$ cat src/rtl/gpio_pkg.sv
// Types shared by the input-capture and output/direction sides of the GPIO block.
// Bus width and bus word type seen by the bus-side reader.
package gpio_pkg;

   localparam int GPIO_BUS_W = 32;

   typedef logic [GPIO_BUS_W-1:0] gpio_bus_t;

   // One-cycle edge pulses from a single debounced pin.
   typedef struct packed {
      logic rise;
      logic fall;
   } pin_event_t;

endpackage

$ cat src/rtl/gpio_in_debounce.sv
// One pin: two-flop synchroniser, debounce counter and stable level.
// Emits one-cycle rise/fall pulses on the same edge the stable level changes.
module gpio_in_debounce
   import gpio_pkg::*;
#(
   parameter int DEBOUNCE_CYCLES = 4
) (
   input  logic       clk,
   input  logic       rst_n,
   input  logic       pin,
   output logic       level,
   output pin_event_t evt
);

   localparam int               CNT_W    = $clog2(DEBOUNCE_CYCLES + 1);
   localparam logic [CNT_W-1:0] CNT_LAST = CNT_W'(DEBOUNCE_CYCLES - 1);

   logic             sync1;
   logic             sync2;
   logic             stable;
   logic [CNT_W-1:0] cnt;
   logic             differ;
   logic             commit;

   assign differ = sync2 ^ stable;
   assign commit = differ && (cnt == CNT_LAST);

   // NOTE: sequential state uses non-blocking assignments so every flop samples pre-edge values.
   always_ff @(posedge clk or negedge rst_n) begin
      if (!rst_n) begin
         sync1  <= 1'b0;
         sync2  <= 1'b0;
         stable <= 1'b0;
         cnt    <= '0;
      end else begin
         sync1 <= pin;
         sync2 <= sync1;
         if (!differ) begin
            cnt <= '0;
         end else if (commit) begin
            stable <= sync2;
            cnt    <= '0;
         end else begin
            cnt <= cnt + CNT_W'(1);
         end
      end
   end

   // The committed value is sync2, so its polarity decides rise versus fall.
   assign level    = stable;
   assign evt.rise = commit & sync2;
   assign evt.fall = commit & ~sync2;

endmodule

$ cat src/rtl/gpio_in_capture.sv
// Debounced GPIO input capture: per-pin edge enables, sticky pending bits and
// a registered interrupt, presented zero-extended on 32-bit buses.
module gpio_in_capture
   import gpio_pkg::*;
#(
   parameter int WIDTH_PIN       = 2,
   parameter int DEBOUNCE_CYCLES = 4
) (
   input  logic                 clk,
   input  logic                 rst_n,
   input  logic [WIDTH_PIN-1:0] pin_in,
   input  gpio_bus_t            cfg_rise,
   input  gpio_bus_t            cfg_fall,
   input  logic                 cfg_valid,
   input  gpio_bus_t            clr,
   input  logic                 clr_valid,
   output gpio_bus_t            level_o,
   output gpio_bus_t            pend_o,
   output logic                 irq
);

   logic [WIDTH_PIN-1:0] level;
   logic [WIDTH_PIN-1:0] set;
   logic [WIDTH_PIN-1:0] en_rise;
   logic [WIDTH_PIN-1:0] en_fall;
   logic [WIDTH_PIN-1:0] pend;
   logic [WIDTH_PIN-1:0] pend_nxt;
   logic [WIDTH_PIN-1:0] clr_mask;
   pin_event_t           evt [WIDTH_PIN];
   logic                 unused_bus_bits;

   for (genvar g = 0; g < WIDTH_PIN; g++) begin : g_pin
      gpio_in_debounce #(
         .DEBOUNCE_CYCLES(DEBOUNCE_CYCLES)
      ) u_debounce (
         .clk  (clk),
         .rst_n(rst_n),
         .pin  (pin_in[g]),
         .level(level[g]),
         .evt  (evt[g])
      );

      assign set[g] = (evt[g].rise & en_rise[g]) | (evt[g].fall & en_fall[g]);
   end

   // Set is ORed in after the clear so a same-cycle collision leaves the bit pending.
   assign clr_mask = clr_valid ? clr[WIDTH_PIN-1:0] : '0;
   assign pend_nxt = (pend & ~clr_mask) | set;

   always_ff @(posedge clk or negedge rst_n) begin
      if (!rst_n) begin
         en_rise <= '0;
         en_fall <= '0;
         pend    <= '0;
         irq     <= 1'b0;
      end else begin
         if (cfg_valid) begin
            en_rise <= cfg_rise[WIDTH_PIN-1:0];
            en_fall <= cfg_fall[WIDTH_PIN-1:0];
         end
         pend <= pend_nxt;
         irq  <= |pend;
      end
   end

   assign level_o = gpio_bus_t'(level);
   assign pend_o  = gpio_bus_t'(pend);

   // Bus bits above WIDTH_PIN carry no meaning for this instance.
   assign unused_bus_bits = ^{cfg_rise, cfg_fall, clr};

endmodule
$ cat config.mk
export PLATFORM = asap7
export DESIGN_NAME = gpio_in_capture
export DESIGN_NICKNAME = d
export VERILOG_FILES = /design/src/rtl/gpio_pkg.sv /design/src/rtl/gpio_in_debounce.sv /design/src/rtl/gpio_in_capture.sv
export SDC_FILE = /design/constraint.sdc
export NUM_CORES = 1
export LEC_CHECK = 0
export CAP_MARGIN = 10
export CORE_MARGIN = 0.5
export CORE_UTILIZATION = 35
export CORNER = BC
export DETAILED_ROUTE_END_ITERATION = 8
export DONT_BUFFER_PORTS = 1
export GPL_ROUTABILITY_DRIVEN = 0
export GPL_TIMING_DRIVEN = 0
export PLACE_DENSITY = 0.5
export RECOVER_POWER = 25
export SLEW_MARGIN = 20
export SYNTH_ARGS = -nofsm -noshare
export SYNTH_HDL_FRONTEND = slang
export SYNTH_SLANG_ARGS = --single-unit
$ cat constraint.sdc
# times in ps, capacitances in fF
create_clock -name clk -period 150 [get_ports clk]
set_input_delay 30 -clock clk [delete_from_list [all_inputs] [get_ports clk]]
set_output_delay 30 -clock clk [all_outputs]
set_load 0.5 [all_outputs]
# Word-level counts from Yosys, hierarchy flattened

Index checks and enable logic that the tools add are counted.

Flip-flop bits (word level): 19
Input port bits: 102
Logic and storage cells: 43

Add/sub/neg operators: 2
Equality and inequality tests: 2
Muxes and demuxes: 5
Bitwise operators: 17
Reductions and logical operators: 5

Operators with widths:

| operator            | number |
|---|---|
| $mux 3              | 4 |
| $and 1x1->1         | 8 |
| $add 3x1->3 const B | 2 |
| $eq 3x2->1 const B  | 2 |
| $reduce_and 2->1    | 2 |
| $and 2x2->2         | 1 |
| $logic_and 1x1->1   | 2 |
| $mux 2              | 1 |
| $not 1->1           | 2 |
| $not 2->2           | 1 |
| $or 1x1->1          | 2 |
| $or 2x2->2          | 1 |
| $reduce_or 2->1     | 1 |
| $xor 1x1->1         | 2 |

# Logic depth before layout (Yosys ltp)

Gate-level depths: netlist of run 1.

Depth after elaboration: 6
Gate-level depth with buffers: 4
Mapped depth without buffers: 4

# By module

From an unflattened synthesis of run 1, not the netlist that was laid out.

Cell total of the unflattened synthesis: 136
Area, all modules: 16.490 um2

Modules (own cells, without submodules):

| module           | times used | cells each | area an instance (um2) |
|---|---|---|---|
| gpio_in_capture  | 1          | 92         | 9.083 |
| gpio_in_debounce | 2          | 22         | 3.703 |

# Worst setup path before layout of run 1

OpenSTA, ideal clock, no wires.

Path type: register to register
Start point: register g_pin[1].u_debounce.stable
End point: register pend[1]
Library setup time: 14.8 ps
Data arrival time: 108.3 ps
Required time: 135.2 ps
Slack: 26.9 ps
Stages on the path, launching flop included: 4
Clock period less this slack: 123.1 ps
Cell sequence: DFFASRHQNx1 > OR3x2 > AO21x2 > NAND2x2

Word-level cells in the longest chain between the ends: 6
Elaborated cells on any way between the ends: 8
Those cells by class: bitwise: 7; reduce/logical: 1

RTL lines:

| what                                  | RTL line                                       | RTL |
|---|---|---|
| from (decl)                           | gpio_in_debounce.sv:20                         | `logic stable;` |
| from (signal assigned)                | gpio_in_debounce.sv:41                         | `stable <= sync2;` |
| $xor 1x1->1 (*)                       | gpio_in_debounce.sv:25                         | `assign differ = sync2 ^ stable;` |
| $logic_and 1x1->1 (*)                 | gpio_in_debounce.sv:26                         | `assign commit = differ && (cnt == CNT_LAST);` |
| $and 1x1->1, on equally long branches | gpio_in_debounce.sv:51, gpio_in_debounce.sv:52 |  |
| $and 1x1->1                           | gpio_in_capture.sv:43                          | `assign set[g] = (evt[g].rise & en_rise[g]) \| (evt[g].fall & en_fall[g]);` |
| $or 1x1->1 (*)                        | gpio_in_capture.sv:43                          |  |
| $or 2x2->2 (*)                        | gpio_in_capture.sv:48                          | `assign pend_nxt = (pend & ~clr_mask) \| set;` |
| named net pend_nxt[1]                 | gpio_in_capture.sv:27                          | `logic [WIDTH_PIN-1:0] pend_nxt;` |
| to (signal assigned)                  | gpio_in_capture.sv:61                          | `pend <= pend_nxt;` |
| to (decl)                             | gpio_in_capture.sv:26                          | `logic [WIDTH_PIN-1:0] pend;` |

Mark *: on every way through the listed nets, which the timed path passes. The rest lies on a longest branch.
A chain may end at the register's enable or synchronous reset.

# Worst setup path after layout of run 1

Start point: register g_pin[1].u_debounce.stable
End point: output port level_o[1]

RTL lines:

| what      | RTL line              | RTL |
|---|---|---|
| to (decl) | gpio_in_capture.sv:17 | `output gpio_bus_t level_o,` |

No word-level cell between the ends.

==> results.json, run 1 <==
{
  "yosysTopAreaCell": "DFFASRHQNx1",
  "p_comb_share_pct": 39.0,
  "path_buf_inv": 2,
  "slew_headroom_pct": 81.1,
  "fill_cells": 232,
  "multi_input_area_um2": 3.57,
  "root_buffer": "BUFx2",
  "cpLargestDelayFamily": "flip-flops",
  "use_m2_pct": 12.1,
  "drt_iter0_drc": 11,
  "synth_top_area_share_pct": 45.0,
  "rows": 24,
  "worst_hold_startpoint": "clr_valid",
  "vias_per_cell": 3.83,
  "n_antenna_cell": 0,
  "ir_drop_v": 0.00433,
  "path_max_fanout": 3,
  "crit_path_max_incr_delay_ps": 56,
  "r2r_slack_ps": 12,
  "seq_area_frac_synth_pct": 45.0,
  "netlist_top_cells_count": "BUFx2 (62), DFFASRHQNx1 (19), INVx1 (10), NAND2x1 (6), AO21x1 (5)",
  "rsz0062_at_grt": "false",
  "cts_buffer_depth": 2,
  "synth_flop_cell": "DFFASRHQNx1",
  "clock.fmax_ghz": 7.04,
  "period_minus_slack_ps": 142,
  "syn_avg_cell_area_um2": 0.123,
  "core-area_um2": 43.4,
  "overflow": 0,
  "routed_wl_um": 257,
  "clock_sinks": 19,
  "cts_resized": 0,
  "outcome": "finished, final reports clean",
  "numPortBuffers": 0,
  "grt.total_usage_pct": 5.49,
  "clkTransAtPathRegs_ps": 25,
  "path_cells": "INVx4 -> BUFx2",
  "fin_worst_skew_ps": 3.03,
  "async_flop_share_pct": 100,
  "busiest_layer": "M2",
  "power_frac_seq_pct": 40.3,
  "io_pins": 167,
  "drive_above_1_share_pct": 45.4,
  "p_int_uw": 449,
  "synthTopCellsByArea": "DFFASRHQNx1 (45%), BUFx2 (28%), XOR2x2 (4.0%)",
  "rr_startpoint": "g_pin[1].u_debounce.level",
  "power.total_uw": 642,
  "dpl-instance-area_um2": 20.8,
  "rr_worst_depth": 4,
  "start_kind": "flip-flop",
  "net-switching-power_uw": 193,
  "ff_latch_area_um2": 7.20,
  "fin_area_um2": 22.6,
  "wl_per_cell_um": 0.928,
  "p_leak_nw": 11.0,
  "yosysMostFrequentCell": "BUFx2",
  "setup_violations": 0,
  "syn-cell-area_um2": 16.0,
  "hold-path-endpoint": "pend[1]",
  "drv_cap": 0,
  "endpoint_kind": "primary output",
  "fp.dieArea_um2": 60.2,
  "pwr-share-clk_pct": 20.7,
  "finalSetupTns_ps": 0,
  "drv_slew": 0,
  "synthCells": 130,
  "cts_buffers": 3,
  "syn_to_final_growth_pct": 41.1,
  "grt_pass1_vias": 1035,
  "nets": 332,
  "netSwitchingFraction_pct": 30.1,
  "initial_core_util_pct": 36.9,
  "cp.required_ps": 120,
  "hold_depth": 2,
  "die_w_um": 7.76,
  "ant_nets": 0,
  "grt_max_degree": 20,
  "timing.final.crit_share_pct": 94.7,
  "criticalPathCategory": "flip-flop to primary output",
  "use_m4_pct": 4.10,
  "finalHoldViolCount": 0,
  "vias": 1062,
  "synth_seq_cells": 19,
  "synth_cell_type_count": 17,
  "drc": 0,
  "dp_hpwl_um": 208,
  "hp-class": "input pin to flip-flop",
  "r2r_end": "pend[1]",
  "worstPathArrival_ps": 112,
  "clk_latency_ps": 34,
  "drtPass1Iterations": 2,
  "yosysWarnings": 1,
  "tightestPinTransition_ps": 60.5,
  "use_m3_pct": 9.36,
  "cts_max_level": 1,
  "crit_slowest_cell": "DFFASRHQNx1",
  "fp.dieH_um": 7.76,
  "cts_tree": "built",
  "powerDensity_mw_per_mm2": 28500,
  "grt_first_pass_wirelength_um": 417
}
## cell families after synthesis
family                    Yosys count  share of synthesized area (%)
buffers and inverters              74                           32.1
DFF                                19                           45.0
and+or+nand+nor                    19                           10.9
AOI/OAI and AO/OA                  12                           7.38
xor gates and xnor gates            4                           4.01
other                               2                          0.547
## stage by stage
step / hold WS [ps] / worst slack [ps] / instances / utilization (%)
after floorplan: 13.1 / 26.9 / 207 / -
after global placement: 13.4 / 25.1 / 255 / 47.8
after detailed placement: 13.4 / 24.0 / 255 / 47.8
after CTS: 0.234 / 0.703 / 272 / 51.1
after global routing: 0.434 / 4.10 / 277 / 52.0
final: 1.29 / 7.96 / 277 / 52.0
## state kept, by name (all words and copies together), names as in the netlist
name and flops:
g_pin.u_debounce.sync1 2, en_fall 2, irq 1, g_pin.u_debounce.sync2 2
pend 2, g_pin.u_debounce.level 2, en_rise 2, g_pin.u_debounce.cnt 6
## cells in the final DEF (no fill, tap or decap), drive strengths merged
master and instances:
AND2 4, OR3 6, AO21 6, INV 12, XOR2 4, DFFASRHQN 19
TIELO 60, NAND2 7, TIEHI 19, BUF 84, NOR2 2, OA211 2
OA21 4
## worst register-to-register path, stage delays in order (launching register included)
cell	delay, ps
DFFASRHQNx1	56
BUFx3	21
OR3x2	23
AO21x2	19
NAND2x2	8
## layout make-up
type                       instances  share of cell area, %
buffer                            62                   20.0
clock buffer                       4                   2.00
inverter                          12                   2.71
multi-input combinational         35                   15.8
sequential                        19                   31.9
tap                               48                   6.20
tie                               79                   15.3
timing repair buffer              18                   6.01
## power by group through the flow
stage                     Sequential (mW)  Clock, mW  Combinational, mW
final                               0.259      0.133              0.251
after floorplan                     0.267          0              0.195
after global placement              0.270          0              0.203
after detailed placement            0.272          0              0.204
after CTS                           0.267      0.135              0.219
after global routing                0.263      0.140              0.265
## layer usage
metal,routed length [um],up-vias
M1,-,452
M2,94,513
M3,101,90
M4,57,7
M5,3,0
M6,0,0
M7,0,-
## how the worst max path moves through the flow
| stage | end | cells past startpoint | startpoint | slack, ps |
|---|---|---|---|---|
| floorplan | pend[1] | 3 | g_pin[1].u_debounce.level | 27 |
| CTS | level_o[1] | 2 | g_pin[1].u_debounce.level | 0.7 |
| detailed placement | pend[1] | 3 | g_pin[1].u_debounce.level | 24 |
| global route | level_o[1] | 2 | g_pin[1].u_debounce.level | 4 |
| finish | level_o[1] | 2 | g_pin[1].u_debounce.level | 8 |
| global placement | pend[1] | 3 | g_pin[1].u_debounce.level | 25 |
## what timing repair did
item / in CTS / in global routing
hold endpoints to repair: 26 / 3
hold buffers: 13 / 2
setup buffers: 0 / 3
setup endpoints to repair: 0 / 2
Note: power is estimated with default switching activity, not from simulation.
==> run 2, diff against run 1 <==
--- a/config.mk
+++ b/config.mk
@@ -7,13 +7,13 @@
 export LEC_CHECK = 0
 export CAP_MARGIN = 10
 export CORE_MARGIN = 0.5
-export CORE_UTILIZATION = 35
+export CORE_UTILIZATION = 50
 export CORNER = BC
 export DETAILED_ROUTE_END_ITERATION = 8
 export DONT_BUFFER_PORTS = 1
 export GPL_ROUTABILITY_DRIVEN = 0
-export GPL_TIMING_DRIVEN = 0
-export PLACE_DENSITY = 0.5
+export GPL_TIMING_DRIVEN = 1
+export PLACE_DENSITY = 0.67
 export RECOVER_POWER = 25
 export SLEW_MARGIN = 20
 export SYNTH_ARGS = -nofsm -noshare
==> run 2 against run 1 <==
Sequential power rose by 3%. Clock power is 30% lower. Worst setup slack improved by 7.2 ps. Largest cell class unchanged. Register-to-register slack gained 7 ps. Sequential cell count unchanged. Cell area fell by 23%. Global-route usage up 0.91 points. Combinational power shrank 30%. Via count is 16% lower. Clock skew down 0.51 ps. Largest power group unchanged.
==> results.json, run 2 (same netlist as run 1, synthesis figures left out) <==
{
  "powerDensity_mw_per_mm2": 30900,
  "final_cell_mix": "TIELOx1 (60), DFFASRHQNx1 (19), TIEHIx1 (19)",
  "clock.fmax_ghz": 7.42,
  "largest_register_ffs": 6,
  "wl_m4_um": 31,
  "grt_first_pass_wirelength_um": 351,
  "fp.dieArea_um2": 44.3,
  "n_antenna_cell": 0,
  "clkTransAtPathRegs_ps": 23,
  "multi_input_area_um2": 3.57,
  "nets": 266,
  "post-route-util_pct": 57.7,
  "critPathLaunch": "g_pin[0].u_debounce.level",
  "drv_cap": 0,
  "criticalPathCategory": "flip-flop to primary output",
  "clk_latency_ps": 33,
  "slew_headroom_pct": 81.4,
  "finalHoldViolCount": 0,
  "path_cells": "INVx4",
  "whs_ps": 1.11,
  "cp.required_ps": 120,
  "core-area_um2": 30.0,
  "hp-class": "input pin to asynchronous set/reset pin",
  "rr_startpoint": "g_pin[1].u_debounce.level",
  "drc": 0,
  "drt_iter0_drc": 22,
  "ff_latch_area_um2": 7.20,
  "p_leak_nw": 6.29,
  "cts_tree": "built",
  "ir_drop_v": 0.0135,
  "grt_max_degree": 20,
  "clock_sinks": 19,
  "worstPathArrival_ps": 105,
  "cts_max_level": 1,
  "drtPass1Iterations": 2,
  "cts_buffers": 3,
  "numPortBuffers": 0,
  "dp_hpwl_um": 181,
  "tightestPinTransition_ps": 59.5,
  "cpLargestDelayFamily": "flip-flops",
  "start_kind": "flip-flop",
  "largest-register": "g_pin.u_debounce.cnt",
  "fp.dieH_um": 6.66,
  "fin_worst_skew_ps": 2.51,
  "overflow": 0,
  "final_common_cell": "TIELOx1",
  "outcome": "finished, final reports clean",
  "routed_wl_um": 226,
  "path_max_fanout": 4,
  "crit_slowest_cell": "DFFASRHQNx1",
  "power.total_uw": 536,
  "fin_area_um2": 17.3,
  "period_minus_slack_ps": 135,
  "fill_cells": 148,
  "die_w_um": 6.66,
  "endpoint_kind": "primary output",
  "io_pins": 167,
  "syn_to_final_growth_pct": 8.30,
  "vias_per_cell": 4.42,
  "cts_resized": 0,
  "drt-m2-wl_um": 77,
  "dr_wl_m3_um": 98,
  "grt_pass1_vias": 899,
  "timing.final.crit_share_pct": 89.9,
  "cts_setup_buffers": 0,
  "initial_core_util_pct": 53.3,
  "crit_path_max_incr_delay_ps": 61,
  "dpl-instance-area_um2": 16.0,
  "vias": 897,
  "rows": 20,
  "setup_violations": 0,
  "path_buf_inv": 1,
  "finalSetupTns_ps": 0,
  "wl_per_cell_um": 1.11,
  "cts_buffer_depth": 2,
  "drv_slew": 0,
  "rsz0062_at_grt": "false",
  "drive_above_1_share_pct": 23.3,
  "root_buffer": "BUFx2",
  "ant_nets": 0,
  "grt.total_usage_pct": 6.39
}
==> run 2: area by class of cell <==
| cell class | instances | share of cell area, % |
|---|---|---|
| Tie cell | 79 | 19.9 |
| Tap cell | 40 | 6.73 |
| Clock buffer | 4 | 1.68 |
| Inverter | 12 | 3.54 |
| Multi-Input combinational cell | 35 | 20.6 |
| Timing Repair Buffer | 14 | 5.89 |
| Sequential cell | 19 | 41.6 |
==> run 2: per-layer routing <==
metal  vias to the layer above  track usage [%]  part of all wire (%)
M1                         320                -                     -
M2                         456             12.5                    34
M3                          90             12.8                    43
M4                          31             3.41                    14
M5                           0             3.00                   8.0
M6                           0                0                     0
M7                           -                0                     0
==> run 2: power by group <==
part / switching, mW / internal [mW] / leakage (nW)
logic: 0.0686 / 0.108 / 3.96
clock network: 0.0571 / 0.0357 / 0.174
registers: 0.0506 / 0.216 / 2.15
==> run 2: path summary, 6_finish.rpt <==
kind | to | cells after the start | slack, ps
max reg2reg | pend[1] | 3 | 19
min | en_rise[1] | 1 | 1
min reg2reg | g_pin[0].u_debounce.sync2 | 1 | 32
min in group clk | pend[1] | 2 | 2
max | level_o[0] | 1 | 15
max in group asynchronous | g_pin[0].u_debounce.cnt[0] | 1 | 136
==> run 2: metrics by stage <==
| stage | std cells | setup WS, ps |
|---|---|---|
| 5_1_grt | 203 | 11.7 |
| 4_1_cts | 202 | 15.1 |
| 3_5_place_dp | 185 | 23.3 |
| 6_report | 203 | 15.1 |
| 2_1_floorplan | 207 | 26.9 |
| 3_3_place_gp | 185 | 24.4 |
==> run 2: repair_timing <==
action                                 4_1_cts  5_1_grt
endpoints found under the hold margin       26        1
hold buffers                                13        1
setup endpoints to repair                    0        0
==> run 3, diff against run 2 <==
==> constraint.sdc (replaced) <==
# times in ps, capacitances in fF
create_clock -name clk -period 170 [get_ports clk]
set_input_delay 34 -clock clk [delete_from_list [all_inputs] [get_ports clk]]
set_output_delay 34 -clock clk [all_outputs]
set_load 0.5 [all_outputs]
==> run 3 against run 2 <==
Worst setup slack better by 16 ps. Global-route usage down 0.052 points. Routed wire length down 1.3%. Count of clock-buffer cells in the layout unchanged. Sequential cell count unchanged. Sequential power down 12%. Non-clock buffer count down 3. Combinational power down 13%. Clock skew up 0.069 ps. Final cell count down 1.5%. Die area unchanged.
==> results.json, run 3 (same netlist as run 1, synthesis figures left out) <==
{
  "outcome": "finished, final reports clean",
  "finalHoldViolCount": 0,
  "crit_slowest_cell": "DFFASRHQNx1",
  "rows": 20,
  "rr_worst_depth": 3,
  "largest_register_ffs": 6,
  "routed_wl_um": 223,
  "cts_buffers": 3,
  "core-area_um2": 30.0,
  "numPortBuffers": 0,
  "grt_pass1_vias": 872,
  "fp.dieH_um": 6.66,
  "period_minus_slack_ps": 139,
  "fin_worst_skew_ps": 2.58,
  "clk_latency_ps": 33,
  "final_cells": 200,
  "timing.final.crit_share_pct": 81.8,
  "placed_cells": 185,
  "dpl-instance-area_um2": 16.0,
  "dp_hpwl_um": 181,
  "criticalPathCategory": "flip-flop to primary output",
  "drv_slew": 0,
  "hold-path-endpoint": "pend[0]",
  "grt.total_usage_pct": 6.34,
  "clock.fmax_ghz": 7.19,
  "ant_nets": 0,
  "cp.required_ps": 136,
  "hold_depth": 2,
  "r2r_end": "pend[1]",
  "wl_m4_um": 32,
  "crit_path_max_incr_delay_ps": 61,
  "grt_first_pass_wirelength_um": 345,
  "final_cell_mix": "TIELOx1 (60), DFFASRHQNx1 (19), TIEHIx1 (19)",
  "p_leak_nw": 6.11,
  "rr_startpoint": "g_pin[1].u_debounce.level",
  "initial_core_util_pct": 53.3,
  "cts_setup_buffers": 0,
  "fin_area_um2": 17.1,
  "slew_headroom_pct": 81.4,
  "vias_per_cell": 4.36,
  "rsz0062_at_grt": "false",
  "start_kind": "flip-flop",
  "path_buf_inv": 1,
  "drtPass1Iterations": 2,
  "path_cells": "INVx4",
  "largest-register": "g_pin.u_debounce.cnt",
  "dr_wl_m3_um": 96,
  "wl_per_cell_um": 1.12,
  "clkTransAtPathRegs_ps": 24,
  "finalSetupTns_ps": 0,
  "root_buffer": "BUFx2",
  "nets": 263,
  "syn_to_final_growth_pct": 6.93,
  "hp-class": "input pin to flip-flop",
  "n_antenna_cell": 0,
  "io_pins": 167,
  "hold_buffers": 9,
  "cts_buffer_depth": 2,
  "drive_above_1_share_pct": 21.9,
  "drt-m2-wl_um": 75,
  "drc": 0,
  "drt_iter0_drc": 22,
  "clock_sinks": 19,
  "cts_tree": "built",
  "cts_max_level": 1,
  "tightestPinTransition_ps": 59.5,
  "fp.dieArea_um2": 44.3,
  "final_common_cell": "TIELOx1",
  "overflow": 0,
  "path_max_fanout": 4,
  "worst_hold_startpoint": "clr_valid",
  "r2r_slack_ps": 40,
  "cpLargestDelayFamily": "flip-flops",
  "endpoint_kind": "primary output",
  "grt_max_degree": 20,
  "drv_cap": 0,
  "cts_resized": 0,
  "powerDensity_mw_per_mm2": 27500,
  "die_w_um": 6.66,
  "worstPathArrival_ps": 105,
  "ir_drop_v": 0.0126,
  "setup_violations": 0,
  "vias": 871
}
## run 3: changes by cell type in the layout (fill, tap and decap cells not counted)
cell   delta
BUFx2     -3
## run 3: how the worst max path moves through the flow
stage | start | endpoint | slack, ps | depth (start not counted)
after floorplan | g_pin[1].u_debounce.level | pend[1] | 47 | 3
after global placement | g_pin[1].u_debounce.level | pend[1] | 44 | 3
final | g_pin[0].u_debounce.level | level_o[0] | 31 | 1
after detailed placement | g_pin[1].u_debounce.level | pend[1] | 43 | 4
after CTS | g_pin[1].u_debounce.level | level_o[1] | 31 | 1
after global routing | g_pin[1].u_debounce.level | level_o[1] | 28 | 1
## run 3: metal layers
metal | vias to the layer above | share of wire, % | global-route usage (%)
M2 | 438 | 34 | 12.4
M4 | 31 | 14 | 3.41
M3 | 88 | 43 | 12.7
M5 | 0 | 8.1 | 3.00
M6 | 0 | 0 | 0
M7 | - | 0 | 0
M1 | 314 | - | -
## run 3: per-stage QoR
step                hold slack, ps  power [mW]  worst slack (ps)  util, %
global placement              17.4       0.378              44.4     53.3
floorplan                     17.1       0.407              46.9        -
finish                        3.40       0.470              30.9     56.9
global route                  1.43       0.486              27.7     56.9
detailed placement            17.3       0.382              43.3     53.3
CTS                          0.282       0.470              31.1     56.5
## run 3: power breakdown
group	total [mW]	switching (mW)	internal, mW
combinational	0.153	0.0597	0.0930
clock	0.0823	0.0508	0.0315
sequential	0.235	0.0446	0.191
## run 3: layout make-up
type,instances,area [um^2]
inverters,12,0.612
flip-flops and latches,19,7.20
tie cells,79,3.46
clock buffers,4,0.292
multi-input cells,35,3.57
well taps,40,1.17
repair buffers,11,0.802
fillers,157,12.9
